==> src/rtl/rsa_pkg.sv <==
// rsa_pkg: shared RSA sizing constants and the mont_setup state encoding.
package rsa_pkg;
  localparam int RSA_WIDTH = 256;
  localparam int RSA_WORD = 32;
  typedef enum logic [1:0] {IDLE, CALC_R, CALC_R2, FINISH} ms_state_t;
endpackage

==> src/rtl/mont_inv_word.sv <==
// mont_inv_word: Hensel-lifting engine, one bit per cycle, yielding -n^-1 mod 2^WORD.
module mont_inv_word #(
  parameter int WORD = 32
) (
  input  logic            clk,
  input  logic            rst,
  input  logic            start,
  input  logic [WORD-1:0] n,
  output logic            done,
  output logic [WORD-1:0] mp
);
  localparam int IW = $clog2(WORD);
  logic [WORD-1:0] nl, y, prod, y_nx;
  logic [IW-1:0] i;
  logic active;
  assign prod = nl * y;
  assign y_nx = prod[i] ? y + (WORD'(1) << i) : y;
  assign done = active && i == IW'(WORD - 1);
  assign mp = (~y_nx) + WORD'(1);
  always_ff @(posedge clk or posedge rst) begin
    if (rst) begin
      nl <= '0;
      y <= '0;
      i <= '0;
      active <= 1'b0;
    end else if (start) begin
      nl <= n;
      y <= WORD'(1);
      i <= IW'(1);
      active <= 1'b1;
    end else if (active) begin
      y <= y_nx;
      i <= i + IW'(1);
      active <= !done;
    end
  end
endmodule

==> src/rtl/mont_setup.sv <==
// mont_setup: bit-serial Montgomery constant precompute (mp, r_mod, optional r2_mod).
// Define MONT_SETUP_R2_EN to also compute r2_mod = 2^(2*WIDTH) mod N.
module mont_setup
  import rsa_pkg::*;
#(
  parameter int WIDTH = RSA_WIDTH,
  parameter int WORD = RSA_WORD
) (
  input  logic             clk,
  input  logic             rst,
  input  logic             start,
  input  logic [WIDTH-1:0] modulus,
  output logic             busy,
  output logic             done,
  output logic             err,
  output logic [WORD-1:0]  mp,
  output logic [WIDTH-1:0] r_mod,
  output logic [WIDTH-1:0] r2_mod
);
  localparam int CW = $clog2(2 * WIDTH) + 1;
  if (WORD - 1 >= WIDTH) begin : g_chk
    $error("mont_setup: WORD-1 must be less than WIDTH");
  end
  ms_state_t state, state_nx;
  logic [WIDTH-1:0] n, acc, red;
  logic [WIDTH:0] t;
  logic [CW-1:0] cnt;
  logic accept, valid, last_r, inv_done;
  logic [WORD-1:0] inv_mp;
  assign accept = state == IDLE && start;
  assign valid = modulus[0] && modulus != WIDTH'(1);
  assign t = {acc, 1'b0};
  // acc < N always holds, so a single conditional subtract fully reduces 2*acc
  assign red = t >= {1'b0, n} ? WIDTH'(t - {1'b0, n}) : t[WIDTH-1:0];
  assign last_r = cnt == CW'(WIDTH - 1);
  mont_inv_word #(.WORD(WORD)) u_inv (
    .clk(clk),
    .rst(rst),
    .start(accept && valid),
    .n(modulus[WORD-1:0]),
    .done(inv_done),
    .mp(inv_mp)
  );
  always_ff @(posedge clk or posedge rst) begin
    if (rst) state <= IDLE;
    else state <= state_nx;
  end
`ifdef MONT_SETUP_R2_EN
  logic last_r2;
  assign last_r2 = cnt == CW'(2 * WIDTH - 1);
  always_comb begin
    state_nx = IDLE;
    case (state)
      IDLE:    state_nx = start ? (valid ? CALC_R : FINISH) : IDLE;
      CALC_R:  state_nx = last_r ? CALC_R2 : CALC_R;
      CALC_R2: state_nx = last_r2 ? FINISH : CALC_R2;
      default: state_nx = IDLE;
    endcase
  end
  always_ff @(posedge clk or posedge rst) begin
    if (rst) r2_mod <= '0;
    else if (accept) r2_mod <= '0;
    else if (state == CALC_R2 && last_r2) r2_mod <= red;
  end
`else
  always_comb begin
    state_nx = IDLE;
    case (state)
      IDLE:    state_nx = start ? (valid ? CALC_R : FINISH) : IDLE;
      CALC_R:  state_nx = last_r ? FINISH : CALC_R;
      default: state_nx = IDLE;
    endcase
  end
  assign r2_mod = '0;
`endif
  always_comb begin
    busy = state != IDLE;
    done = state == FINISH;
  end
  always_ff @(posedge clk or posedge rst) begin
    if (rst) begin
      n <= '0;
      acc <= '0;
      cnt <= '0;
      err <= 1'b0;
      mp <= '0;
      r_mod <= '0;
    end else if (accept) begin
      n <= modulus;
      acc <= WIDTH'(1);
      cnt <= '0;
      err <= !valid;
      mp <= '0;
      r_mod <= '0;
    end else begin
      if (inv_done) mp <= inv_mp;
      if (state == CALC_R || state == CALC_R2) begin
        acc <= red;
        cnt <= cnt + CW'(1);
      end
      if (state == CALC_R && last_r) r_mod <= red;
    end
  end
endmodule

==> config.mk <==
export PLATFORM = asap7
export DESIGN_NAME = mont_setup
export DESIGN_NICKNAME = d
export VERILOG_FILES = /design/src/rtl/rsa_pkg.sv /design/src/rtl/mont_inv_word.sv /design/src/rtl/mont_setup.sv
export SDC_FILE = /design/constraint.sdc
export NUM_CORES = 2
export LEC_CHECK = 0
export BUFFER_PORTS_ARGS = -buffer_cell BUFx2_ASAP7_75t_R
export CAP_MARGIN = 10
export CORE_MARGIN = 2
export CORE_UTILIZATION = 40
export CORNER = TC
export DETAILED_ROUTE_END_ITERATION = 10
export GPL_ROUTABILITY_DRIVEN = 0
export HOLD_SLACK_MARGIN = 5.0
export PLACE_DENSITY = 0.64
export SLEW_MARGIN = 25
export SYNTH_ARGS = -nofsm -noshare
export SYNTH_HDL_FRONTEND = slang
export SYNTH_SLANG_ARGS = --single-unit
==> constraint.sdc <==
# times in ps, capacitances in fF
create_clock -name clk -period 3530 [get_ports clk]
set_input_delay 529.5 -clock clk [delete_from_list [all_inputs] [get_ports clk]]
set_output_delay 529.5 -clock clk [all_outputs]
set_load 1 [all_outputs]
==> asap7_excerpts/config.mk <==
# From asap7/config.mk (excerpt)
# The design's config.mk overrides what is set with ?=.
export DONT_USE_CELLS          = *x1p*_ASAP7* *xp*_ASAP7*
export DONT_USE_CELLS          += SDF* ICG*
export IO_PLACER_H             ?= M4
export IO_PLACER_V             ?= M5
export PLACE_DENSITY ?= 0.60
export MIN_ROUTING_LAYER       ?= M2
export MIN_CLK_ROUTING_LAYER   ?= M4
export MAX_ROUTING_LAYER       ?= M7
==> asap7_excerpts/tech.lef <==
# From asap7/lef/asap7_tech_1x_201209.lef (excerpt)
LAYER M2
  TYPE ROUTING ;
  DIRECTION HORIZONTAL ;
  WIDTH 0.018 ;
  PITCH 0.045 0.036 ;
END M2
LAYER M3
  TYPE ROUTING ;
  DIRECTION VERTICAL ;
  PITCH 0.036 ;
  WIDTH 0.018 ;
END M3
LAYER M4
  TYPE ROUTING ;
  DIRECTION HORIZONTAL ;
  PITCH 0.048 ;
  WIDTH 0.024 ;
END M4
LAYER M5
  TYPE ROUTING ;
  DIRECTION VERTICAL ;
  PITCH 0.048 ;
  WIDTH 0.024 ;
END M5
LAYER M6
  TYPE ROUTING ;
  DIRECTION HORIZONTAL ;
  PITCH 0.064 ;
  WIDTH 0.032 ;
END M6
LAYER M7
  TYPE ROUTING ;
  DIRECTION VERTICAL ;
  PITCH 0.064 ;
  WIDTH 0.032 ;
  TYPE ROUTING ;
  DIRECTION VERTICAL ;
END M7
# From asap7/lef/asap7sc7p5t_28_R_1x_220121a.lef (excerpt)
SITE asap7sc7p5t
  CLASS CORE ;
  SIZE 0.054 BY 0.270 ;
END asap7sc7p5t
==> asap7_excerpts/setRC.tcl <==
# From asap7/setRC.tcl (excerpt)
# Resistance in kohm and capacitance in fF, per um of wire. Final timing uses extracted values instead.
set_layer_rc -layer M2 -resistance 4.62311E-02 -capacitance 1.84542E-01
set_layer_rc -layer M3 -resistance 3.63251E-02 -capacitance 1.53955E-01
set_layer_rc -layer M4 -resistance 2.03083E-02 -capacitance 1.89434E-01
set_layer_rc -layer M5 -resistance 1.93005E-02 -capacitance 1.71593E-01
set_layer_rc -layer M6 -resistance 1.18619E-02 -capacitance 1.76146E-01
set_layer_rc -layer M7 -resistance 1.25311E-02 -capacitance 1.47030E-01
set_wire_rc -signal -resistance 3.23151E-02 -capacitance 1.73323E-01
set_wire_rc -clock -resistance 5.13971E-02 -capacitance 1.44549E-01
==> asap7_excerpts/cells.lib <==
/* An excerpt, not the whole library; the values are those that the flow read. Cells: for some kinds
   of gate, the type with the most instances after synthesis. Some cells of the worst setup path
   after layout are included. Some of that path's arcs have their delay table, in full. The other
   tables are samples, cut to their first index points. Units and nominal conditions, the same in
   each file, are given once. Everything else is left out. */
/* asap7/lib/NLDM/asap7sc7p5t_AO_RVT_TT_nldm_211120.lib.gz */
library (asap7sc7p5t_AO_RVT_TT_nldm_211120) {
  delay_model : table_lookup;
  capacitive_load_unit (1,ff);
  leakage_power_unit : "1pW";
  time_unit : "1ps";
  voltage_unit : "1V";
  input_threshold_pct_fall : 50;
  input_threshold_pct_rise : 50;
  nom_temperature : 25;
  nom_voltage : 0.7;
  output_threshold_pct_fall : 50;
  output_threshold_pct_rise : 50;
  slew_lower_threshold_pct_fall : 10;
  slew_lower_threshold_pct_rise : 10;
  slew_upper_threshold_pct_fall : 90;
  slew_upper_threshold_pct_rise : 90;
  operating_conditions (PVT_0P7V_25C) {
    process : 1;
    temperature : 25;
    voltage : 0.7;
  }
  cell (AO21x1_ASAP7_75t_R) {
    area : 0.08748;
    leakage_power () {
      value : 121.333;
    }
    pin (Y) {
      direction : output;
      function : "(A1 * A2) + (B)";
    }
    pin (A1) {
      direction : input;
      capacitance : 0.556025;
    }
    pin (A2) {
      direction : input;
      capacitance : 0.57002;
    }
    pin (B) {
      direction : input;
      capacitance : 0.570737;
    }
  }
}
/* asap7/lib/NLDM/asap7sc7p5t_INVBUF_RVT_TT_nldm_220122.lib.gz */
library (asap7sc7p5t_INVBUF_RVT_TT_nldm_211120) {
  lu_table_template (delay_template_7x7_x1) {
    variable_1 : input_net_transition;
    variable_2 : total_output_net_capacitance;
  }
  cell (BUFx2_ASAP7_75t_R) {
    area : 0.0729;
    leakage_power () {
      value : 136.426;
    }
    pin (Y) {
      direction : output;
      function : "A";
    }
    pin (A) {
      direction : input;
      capacitance : 0.534279;
    }
  }
  cell (BUFx3_ASAP7_75t_R) {
    area : 0.08748;
    pin (Y) {
      direction : output;
      function : "A";
      timing () {
        related_pin : "A";
        timing_sense : positive_unate;
        timing_type : combinational;
        cell_rise (delay_template_7x7_x1) {
          index_1 ("5, 10, 20, 40, 80, 160, 320");
          index_2 ("1.44, 2.88, 5.76, 11.52, 23.04, 46.08, 92.16");
          values ( \
            "15.3359, 17.743, 21.9643, 29.8402, 45.2127, 75.7325, 136.685", \
            "17.108, 19.5031, 23.7218, 31.6066, 46.9681, 77.5072, 138.462", \
            "20.3993, 22.7706, 26.961, 34.7612, 50.1283, 80.6707, 141.619", \
            "25.6271, 28.069, 32.3295, 40.228, 55.5787, 85.9752, 146.954", \
            "32.6833, 35.2581, 39.5581, 47.4627, 62.842, 93.3083, 154.336", \
            "41.9449, 44.8229, 49.3642, 57.2867, 72.6131, 103.187, 164.469", \
            "53.6869, 56.99, 62.0785, 70.2437, 85.4655, 115.86, 176.886" \
          );
        }
      }
    }
    pin (A) {
      direction : input;
      capacitance : 0.62959;
    }
  }
  cell (INVx1_ASAP7_75t_R) {
    area : 0.04374;
    leakage_power () {
      value : 51.1588;
    }
    pin (Y) {
      direction : output;
      function : "!A";
    }
    pin (A) {
      direction : input;
      capacitance : 0.619928;
    }
  }
}
/* asap7/lib/NLDM/asap7sc7p5t_SEQ_RVT_TT_nldm_220123.lib */
library (asap7sc7p5t_SEQ_RVT_TT_nldm_220123) {
  lu_table_template (delay_template_7x7) {
    variable_1 : input_net_transition;
    variable_2 : total_output_net_capacitance;
  }
  power_lut_template (passive_power_template_7x1) {
    variable_1 : input_transition_time;
  }
  cell (DFFASRHQNx1_ASAP7_75t_R) {
    area : 0.37908;
    leakage_power () {
      value : 288.555;
    }
    pin (QN) {
      direction : output;
      function : "IQN";
      timing () {
        related_pin : "CLK";
        timing_sense : non_unate;
        timing_type : rising_edge;
        cell_rise (delay_template_7x7) {
          index_1 ("5, 10, 20, 40, 80, 160, 320");
          index_2 ("0.72, 1.44, 2.88, 5.76, 11.52, 23.04, 46.08");
          values ( \
            "51.286, 56.4726, 65.0016, 79.1087, 103.387, 149.391, 240.437", \
            "53.0107, 58.1956, 66.7304, 80.8384, 105.117, 151.12, 242.151", \
            "56.3661, 61.5683, 70.0939, 84.197, 108.496, 154.343, 245.679", \
            "61.9452, 67.1315, 75.668, 89.7751, 114.05, 160.054, 251.087", \
            "69.8395, 75.034, 83.5705, 97.6775, 121.97, 167.944, 259.157", \
            "80.5917, 85.7686, 94.3048, 108.414, 132.658, 178.637, 269.669", \
            "94.6007, 99.7828, 108.309, 122.414, 146.703, 192.672, 283.54" \
          );
        }
      }
    }
    pin (CLK) {
      direction : input;
      capacitance : 0.462899;
      internal_power () {
        when : "(!D * !RESETN * !SETN * !QN)";
        rise_power (passive_power_template_7x1) {
          index_1 ("5, 10, 20");
          values ( \
            "0.267014, 0.264108, 0.259228" \
          );
        }
      }
    }
    pin (D) {
      direction : input;
      capacitance : 0.561679;
    }
    pin (RESETN) {
      direction : input;
      capacitance : 0.73979;
    }
    pin (SETN) {
      direction : input;
      capacitance : 1.07945;
    }
    ff (IQN,IQNN) {
      clear : "!SETN";
      clocked_on : "CLK";
      next_state : "!D";
      preset : "!RESETN";
    }
  }
}
/* asap7/lib/NLDM/asap7sc7p5t_SIMPLE_RVT_TT_nldm_211120.lib.gz */
library (asap7sc7p5t_SIMPLE_RVT_TT_nldm_211120) {
  cell (AND2x2_ASAP7_75t_R) {
    area : 0.08748;
    leakage_power () {
      value : 149.786;
    }
    pin (Y) {
      direction : output;
      function : "(A * B)";
    }
    pin (A) {
      direction : input;
      capacitance : 0.483326;
    }
    pin (B) {
      direction : input;
      capacitance : 0.526322;
    }
  }
}
[After elaboration in Yosys (flattened, before gate mapping)]
Index checks and enable logic that the tools add are counted.
Word-level totals
  flip-flop bits (word level): 883
  output and inout bits: 547
  word-level logic and storage cells: 63
Cells by class
  add/subtract/negate cells: 5
  multiply operators: 1
  magnitude comparators: 2
  eq/ne operators: 6
  shift-type cells: 1
  mux-type cells: 22
  bitwise operators: 1
  reductions and logical operators: 14
Operators by type and width (number)
  256-bit two-way mux: 5
  257-bit by 256-bit greater-or-equal comparator with 1-bit output: 1
  256-bit by 1-bit != test with 1-bit output (second input constant): 1
  256-bit subtractor: 1
  32-bit two-way mux: 5
  32-bit by 1-bit adder with 32-bit output (second input constant): 1
  32-bit adder: 1
  32-bit by 32-bit multiplier with 32-bit output: 1
  32-bit inverter: 1
  1-bit by 5-bit << shifter with 32-bit output (first input constant): 1
  10-bit two-way mux: 2
  10-bit by 1-bit adder with 10-bit output (second input constant): 1
  10-bit by 8-bit == test with 1-bit output (second input constant): 1
  5-bit two-way mux: 2
  2-bit nonzero test: 5
  5-bit by 6-bit < comparator with 1-bit output (second input constant): 1
  2-bit two-way mux: 3
  5-bit by 1-bit adder with 5-bit output (second input constant): 1
  1-bit binary-select mux with 5-bit select: 1
  5-bit == test (second input constant): 1
  1-bit logical AND: 5
  2-bit == test (second input constant): 2
  2-bit one-hot mux with 2 select lines: 1
  1-bit two-way mux: 3
  4 further kinds: 5

[Longest topological paths before layout]
  word-level depth: 8
  mapped depth: 45
  mapped depth without buffers: 39

[By module]
From an unflattened synthesis, not the netlist that was laid out.
Second synthesis, totals
  cell total of the unflattened synthesis: 10893
  area total of the unflattened synthesis: 1333.020 µm²
Modules (own cells, without submodules)
  mont_setup: times used 1, cells each 7736, area an instance 987.416 µm²
  mont_inv_word: times used 1, cells each 3157, area an instance 345.604 µm²

[Least setup slack after synthesis]
Ideal clock, no wire load.
  path type: register -> register
  start point: register u_inv.nl[2]
  end point: register mp[30]
  arrival: 1471.9 ps
  setup slack: 2039.2 ps
  stages on the path, launching flop included: 41
  path buffers: 5
  cells stage by stage: DFFASRHQNx1 > BUFx2 > BUFx2 > BUFx2 > BUFx2 > NOR2x1 > FAx1 > INVx1 > FAx1 > XNOR2x2 > XNOR2x2 > OR4x1 > INVx1 > FAx1 > XOR2x2 > FAx1 > INVx1 > FAx1 > (+5 left out) > MAJx2 > MAJx2 > INVx1 > OR5x1 > OA211x2 > AOI21x1 > OA31x2 > AO31x2 > BUFx12f > OAI21x1 > AO222x2 > OR2x2 > OR4x1 > OR2x2 > OR3x1 > OR2x2 > XOR2x2 > AO22x2
On the way
  cells in the longest elaborated chain, start to end: 8
RTL lines
  from (decl): RTL line mont_inv_word.sv:13  | logic [WORD-1:0] nl, y, prod, y_nx;
  from (signal assigned): RTL line mont_inv_word.sv:27  | nl <= n;
  32-bit by 32-bit multiplier with 32-bit output: RTL line mont_inv_word.sv:16  | assign prod = nl * y;
  1-bit binary-select mux with 5-bit select: RTL line mont_inv_word.sv:17  | assign y_nx = prod[i] ? y + (WORD'(1) << i) : y;
  1-bit two-way mux (not written as such): RTL line mont_inv_word.sv:17
  32-bit two-way mux: RTL line mont_inv_word.sv:17
  32-bit inverter: RTL line mont_inv_word.sv:19  | assign mp = (~y_nx) + WORD'(1);
  32-bit by 1-bit adder with 32-bit output: RTL line mont_inv_word.sv:19
  32-bit two-way mux: RTL line mont_setup.sv:96  | if (inv_done) mp <= inv_mp;
  32-bit two-way mux: RTL line mont_setup.sv:88  | end else if (accept) begin
  to (signal assigned): RTL line mont_setup.sv:96
  to (decl): RTL line mont_setup.sv:16  | output logic [WORD-1:0] mp,
Every way passes these cells. The select of a mux whose other input is x is not followed.
A chain may end at the register's enable or synchronous reset.

[Worst setup path in the final report]
Same ends and word-level chain as after synthesis.

[Cells and area after synthesis, for the excerpt's cell types]
Instances and area
  INVx1: number 1457, total area 63.729 µm²
  AND2x2: number 1020, total area 89.230 µm²
  DFFASRHQNx1: number 883, total area 334.728 µm²
  AO21x1: number 760, total area 66.485 µm²
  BUFx2: number 720, total area 52.488 µm²
  BUFx3: number 6, total area 0.525 µm²
  other types (41): number 5240, total area 637.059 µm²
  all cells: number 10086, total area 1244.243 µm²

[Worst setup path after layout, arc by arc]
Extracted parasitics: loads include the wires, and delays are computed at the effective capacitance, not at the whole load.
Launch
  path type: register -> register
  launch clock arrival: 101.7 ps
Arc by arc
  DFFASRHQNx1: timing arc CLK -> QN, edge in and out rise -> rise, wire delay to the input 0.0 ps, input transition 14.7 ps, fanout 20, output load 21.54 fF, arc delay 145.1 ps, arrival at the output 246.8 ps
  BUFx3: timing arc A -> Y, edge in and out rise -> rise, wire delay to the input 2.5 ps, input transition 207.2 ps, fanout 22, output load 26.68 fF, arc delay 75.1 ps, arrival at the output 324.4 ps
  NOR2x1: timing arc A -> Y, edge in and out rise -> fall, wire delay to the input 2.8 ps, input transition 93.3 ps, fanout 1, output load 2.04 fF, arc delay 34.8 ps, arrival at the output 362.0 ps
  FAx1: timing arc B -> CON, edge in and out fall -> rise, wire delay to the input 0.1 ps, input transition 46.2 ps, fanout 1, output load 0.74 fF, arc delay 33.0 ps, arrival at the output 395.1 ps
  FAx1: timing arc CON -> SN, edge in and out rise -> fall, wire delay to the input 0.0 ps, input transition 41.5 ps, fanout 1, output load 0.72 fF, arc delay 18.5 ps, arrival at the output 413.6 ps
  INVx1: timing arc A -> Y, edge in and out fall -> rise, wire delay to the input 0.1 ps, input transition 30.6 ps, fanout 1, output load 2.13 fF, arc delay 21.3 ps, arrival at the output 435.0 ps
  FAx1: timing arc B -> SN, edge in and out rise -> fall, wire delay to the input 0.1 ps, input transition 26.4 ps, fanout 3, output load 3.46 fF, arc delay 93.8 ps, arrival at the output 528.9 ps
  XNOR2x2: timing arc B -> Y, edge in and out fall -> rise, wire delay to the input 0.3 ps, input transition 104.1 ps, fanout 1, output load 1.10 fF, arc delay 46.5 ps, arrival at the output 575.7 ps
  XNOR2x2: timing arc B -> Y, edge in and out rise -> fall, wire delay to the input 0.1 ps, input transition 13.7 ps, fanout 1, output load 0.62 fF, arc delay 34.5 ps, arrival at the output 610.3 ps
  OR4x1: timing arc D -> Y, edge in and out fall -> fall, wire delay to the input 0.0 ps, input transition 12.2 ps, fanout 1, output load 0.77 fF, arc delay 38.4 ps, arrival at the output 648.7 ps
  INVx1: timing arc A -> Y, edge in and out fall -> rise, wire delay to the input 0.1 ps, input transition 16.8 ps, fanout 1, output load 2.14 fF, arc delay 16.8 ps, arrival at the output 665.6 ps
  FAx1: timing arc B -> SN, edge in and out rise -> fall, wire delay to the input 0.2 ps, input transition 23.1 ps, fanout 2, output load 2.03 fF, arc delay 66.8 ps, arrival at the output 732.6 ps
  (+15 left out)
  AOI21x1: timing arc A2 -> Y, edge in and out fall -> rise, wire delay to the input 0.1 ps, input transition 14.0 ps, fanout 1, output load 1.14 fF, arc delay 14.3 ps, arrival at the output 1277.2 ps
  OA31x2: timing arc A3 -> Y, edge in and out rise -> rise, wire delay to the input 0.1 ps, input transition 22.3 ps, fanout 1, output load 1.01 fF, arc delay 28.9 ps, arrival at the output 1306.2 ps
  AO31x2: timing arc B -> Y, edge in and out rise -> rise, wire delay to the input 0.1 ps, input transition 12.9 ps, fanout 1, output load 0.64 fF, arc delay 23.4 ps, arrival at the output 1329.7 ps
  BUFx3: timing arc A -> Y, edge in and out rise -> rise, wire delay to the input 0.0 ps, input transition 10.0 ps, fanout 55, output load 49.50 fF, arc delay 70.5 ps, arrival at the output 1400.2 ps
  INVx1: timing arc A -> Y, edge in and out rise -> fall, wire delay to the input 20.9 ps, input transition 175.8 ps, fanout 11, output load 9.47 fF, arc delay 83.3 ps, arrival at the output 1504.4 ps
  OA21x2: timing arc A1 -> Y, edge in and out fall -> fall, wire delay to the input 2.0 ps, input transition 110.5 ps, fanout 3, output load 2.49 fF, arc delay 45.6 ps, arrival at the output 1552.0 ps
  OR4x1: timing arc C -> Y, edge in and out fall -> fall, wire delay to the input 0.2 ps, input transition 17.5 ps, fanout 4, output load 3.32 fF, arc delay 50.7 ps, arrival at the output 1602.9 ps
  OR2x2: timing arc B -> Y, edge in and out fall -> fall, wire delay to the input 0.5 ps, input transition 32.9 ps, fanout 2, output load 1.71 fF, arc delay 31.7 ps, arrival at the output 1635.1 ps
  OR3x1: timing arc B -> Y, edge in and out fall -> fall, wire delay to the input 0.2 ps, input transition 12.6 ps, fanout 3, output load 2.24 fF, arc delay 36.0 ps, arrival at the output 1671.2 ps
  OR2x2: timing arc B -> Y, edge in and out fall -> fall, wire delay to the input 0.1 ps, input transition 22.7 ps, fanout 1, output load 1.00 fF, arc delay 27.1 ps, arrival at the output 1698.4 ps
  XOR2x2: timing arc B -> Y, edge in and out fall -> rise, wire delay to the input 0.1 ps, input transition 9.7 ps, fanout 1, output load 0.67 fF, arc delay 32.1 ps, arrival at the output 1730.6 ps
  AO22x2: timing arc B2 -> Y, edge in and out rise -> rise, wire delay to the input 0.1 ps, input transition 9.9 ps, fanout 1, output load 0.59 fF, arc delay 20.6 ps, arrival at the output 1751.2 ps
End of the path
  arrival: 1751.3 ps
  required time: 3614.1 ps
  setup slack: 1862.8 ps

==> results.ini <==
[die]
ioPinCount=806
core_footprint_mm2=0.00308
placement_rows=205
initial_utilization=0.404
die_height_um=59.8
chipWidth_um=59.8
fp.dieArea_mm2=0.00357

[clock_network]
post-cts-setup-buffer-count=0
level_count_of_the_clock_h_tree=2
clock_insertion_delay_at_the_later_pin_of_the_skew_report_ps=113
post_cts.resized_instances=0
cts-buffers-inserted=56
ctsRootBufferMaster=BUFx16f_ASAP7_75t_R
cts-hold-fix-buffers=0
tritoncts=built
tritoncts_num_sinks=883
clock_pin_slew_worst_setup_and_hold_paths_ps=17
clock_tree.buffer_depth=3

[cells_and_area]
layout.filler_cells=15406
finalNetCount=11863
drive_above_1_share=0.335
area.growth.synth_to_final_pct=8.17
n_antenna_cell=0
finalInstanceArea_mm2=0.00135
layout.cells.non_filler=11874

[route]
route.detailed.vias_per_inst=8.06
detail_route.iter0.violations=2301
detail_route.drc_violations=0
routed_wire_per_std_cell_um=3.13
final_antenna_net_count=0
wl_m4_um=4770
route.m3.wl_um=18100
wl_um=37100
wirelength_m2_um=13000
drt_pass1_iterations=4
highest_layer=M6
detailroute.via_count=95647

[placed_design]
dp_cells=11754
place.port_buffers=549
placed_area_mm2=0.00131
detailed_place_hpwl_um=29500

[setup_path]
timing.critical_path.buf_inv=7
crit_path_end_kind=register
reg2reg_setup_slack_ps=1863
crit_family=adder cells
critPathSlowestCell=DFFASRHQNx1_ASAP7_75t_R
timing.setup.critical_path_class=register to register
critPathRequiredTime_ps=3614
worstRegToRegCells=36
timing.rr.start=u_inv.nl[2]
crit-reg2reg-capture=mp[30]
cp_slowest_stage_delay_ps=145
critPathLaunchType=register
crit_fanout=55
critical_path_arrival_ps=1751

[logic_synthesis]
instance_count_of_the_mapped_netlist=10086
synthMostInstantiatedCell=INVx1_ASAP7_75t_R
syn_avg_cell_area_um2=0.123
asyncSetResetFlopFracSynth=1.00
post-synth-top-area-fraction=0.269
synth-main-ff-cell=DFFASRHQNx1_ASAP7_75t_R
yosys-top-cells-count=1,457 x INVx1_ASAP7_75t_R, 1,020 x AND2x2_ASAP7_75t_R, 883 x DFFASRHQNx1_ASAP7_75t_R
netlist-cell-type-count=47
yosys_warnings=1
syn_std_cell_area_mm2=0.00124
sequential_to_total_area_share_from_yosys_stat=0.269
synth_top_cell_by_area=DFFASRHQNx1_ASAP7_75t_R
netlist_top_cells_area=DFFASRHQNx1_ASAP7_75t_R 27%, XNOR2x2_ASAP7_75t_R 9.3%, AND2x2_ASAP7_75t_R 7.2%
total_of_flip_flops_plus_latches_after_synthesis=883

[sta]
finalHoldViolCount=0
min_period_over_period=0.472
max-slew-margin-rel=0.182
timing.final.max_slew_violations=0
fmax_mhz=600
worst-slew-pin-transition_ps=262
setup_viol_count_final=0
totalNegativeSetupSlack_ps=0
period_needed_ps=1667
skew_ps=19.5
rsz_0062_raised_after_global_routing=false
final_hold_slack_ps=56.4

[global_route]
all_layer_global_routing_usage=0.120
number_of_global_route_vias_before_repair=84695
grt_first_pass_wirelength_um=53200
remaining_global_route_overflow=0
grt_start_max_net_pins=117

[outcome]
run_status=finished clean

[hold_path]
holdPathEnd=r_mod[29]
min-delay-start=r_mod[29]
hold_path_class=register to register
whs_path_depth=1

[run]
cap_violations=0

## stage by stage
stage | setup slack, ps | util
CTS | 1884 | 0.435
finish | 1863 | 0.437
global placement | 1905 | 0.424
global route | 1811 | 0.437
floorplan | 521 | -
detailed placement | 1880 | 0.425
## placed cells by master, fill, tap and decap left out, types with 164 or more instances in the layout
cell,n
BUFx2_ASAP7_75t_R,556
TIEHIx1_ASAP7_75t_R,883
NAND2x1_ASAP7_75t_R,571
DFFASRHQNx1_ASAP7_75t_R,883
XOR2x2_ASAP7_75t_R,164
TIELOx1_ASAP7_75t_R,256
NOR2x1_ASAP7_75t_R,572
OR3x1_ASAP7_75t_R,366
MAJx2_ASAP7_75t_R,215
OAI22x1_ASAP7_75t_R,297
OAI21x1_ASAP7_75t_R,171
AND3x1_ASAP7_75t_R,275
FAx1_ASAP7_75t_R,391
OA21x2_ASAP7_75t_R,496
OR2x2_ASAP7_75t_R,261
INVx1_ASAP7_75t_R,1454
AND2x2_ASAP7_75t_R,1020
AO21x1_ASAP7_75t_R,760
XNOR2x2_ASAP7_75t_R,718
## worst max-delay path by stage
stage                     slack, ps  cells after the start      to        start
after floorplan                 521                      1  acc[0]          rst
after CTS                      1884                     36  mp[30]  u_inv.nl[2]
after global routing           1811                     37  mp[21]  u_inv.nl[2]
after detailed placement       1880                     37  mp[21]  u_inv.nl[2]
final                          1863                     36  mp[30]  u_inv.nl[2]
after global placement         1905                     37  mp[21]  u_inv.nl[2]
## cell families after synthesis
| kind of cell | Yosys count | share of synthesized area |
|---|---|---|
| AO/OA/AOI/OAI | 2149 | 0.193 |
| XOR/XNOR | 886 | 0.114 |
| adder cells (fa/ha/maj) | 606 | 0.0868 |
| buffers and inverters | 2189 | 0.0946 |
| flip-flops | 883 | 0.269 |
| other | 2 | 0.0000703 |
| AND/OR/NAND/NOR | 3371 | 0.242 |
## layout make-up
| class | instances | area (µm²) | share of cell area |
|---|---|---|---|
| clock buffers | 73 | 27.0 | 0.0201 |
| clock inverters | 29 | 4.42 | 0.00328 |
| inverters | 1457 | 63.8 | 0.0474 |
| multi-input cells | 7012 | 792 | 0.588 |
| flip-flops and latches | 883 | 335 | 0.249 |
| well taps | 617 | 18.0 | 0.0134 |
| tie cells | 1139 | 49.8 | 0.0370 |
| repair buffers | 664 | 56.4 | 0.0419 |
## per-layer routing
metal  vias up  global-route usage
M1       32902                   -
M2       54680               0.273
M3        7210               0.247
M4         849              0.0407
M5           6              0.0222
M6           0                   0
M7           -                   0
## worst reg2reg max path, delay by kind of cell (launching register included)
| kind | cells | stage delay (ps) |
|---|---|---|
| adder cells (fa/ha/maj) | 7 | 385 |
| flip-flops | 1 | 145 |
| AND/OR/NAND/NOR | 9 | 338 |
| AO/OA/AOI/OAI | 8 | 239 |
| buffers and inverters | 7 | 333 |
| XOR/XNOR | 5 | 210 |
## registers in the layout, summed over array words and instances, names as in the netlist, 2 cells and up
name,cells
u_inv.y,32
state,2
n,256
mp,32
acc,256
u_inv.i,5
cnt,10
r_mod,256
u_inv.nl,32
Power is left out: the tool's default activity adds up to more than one toggle a clock period on the data nets, which glitch-free logic cannot reach.
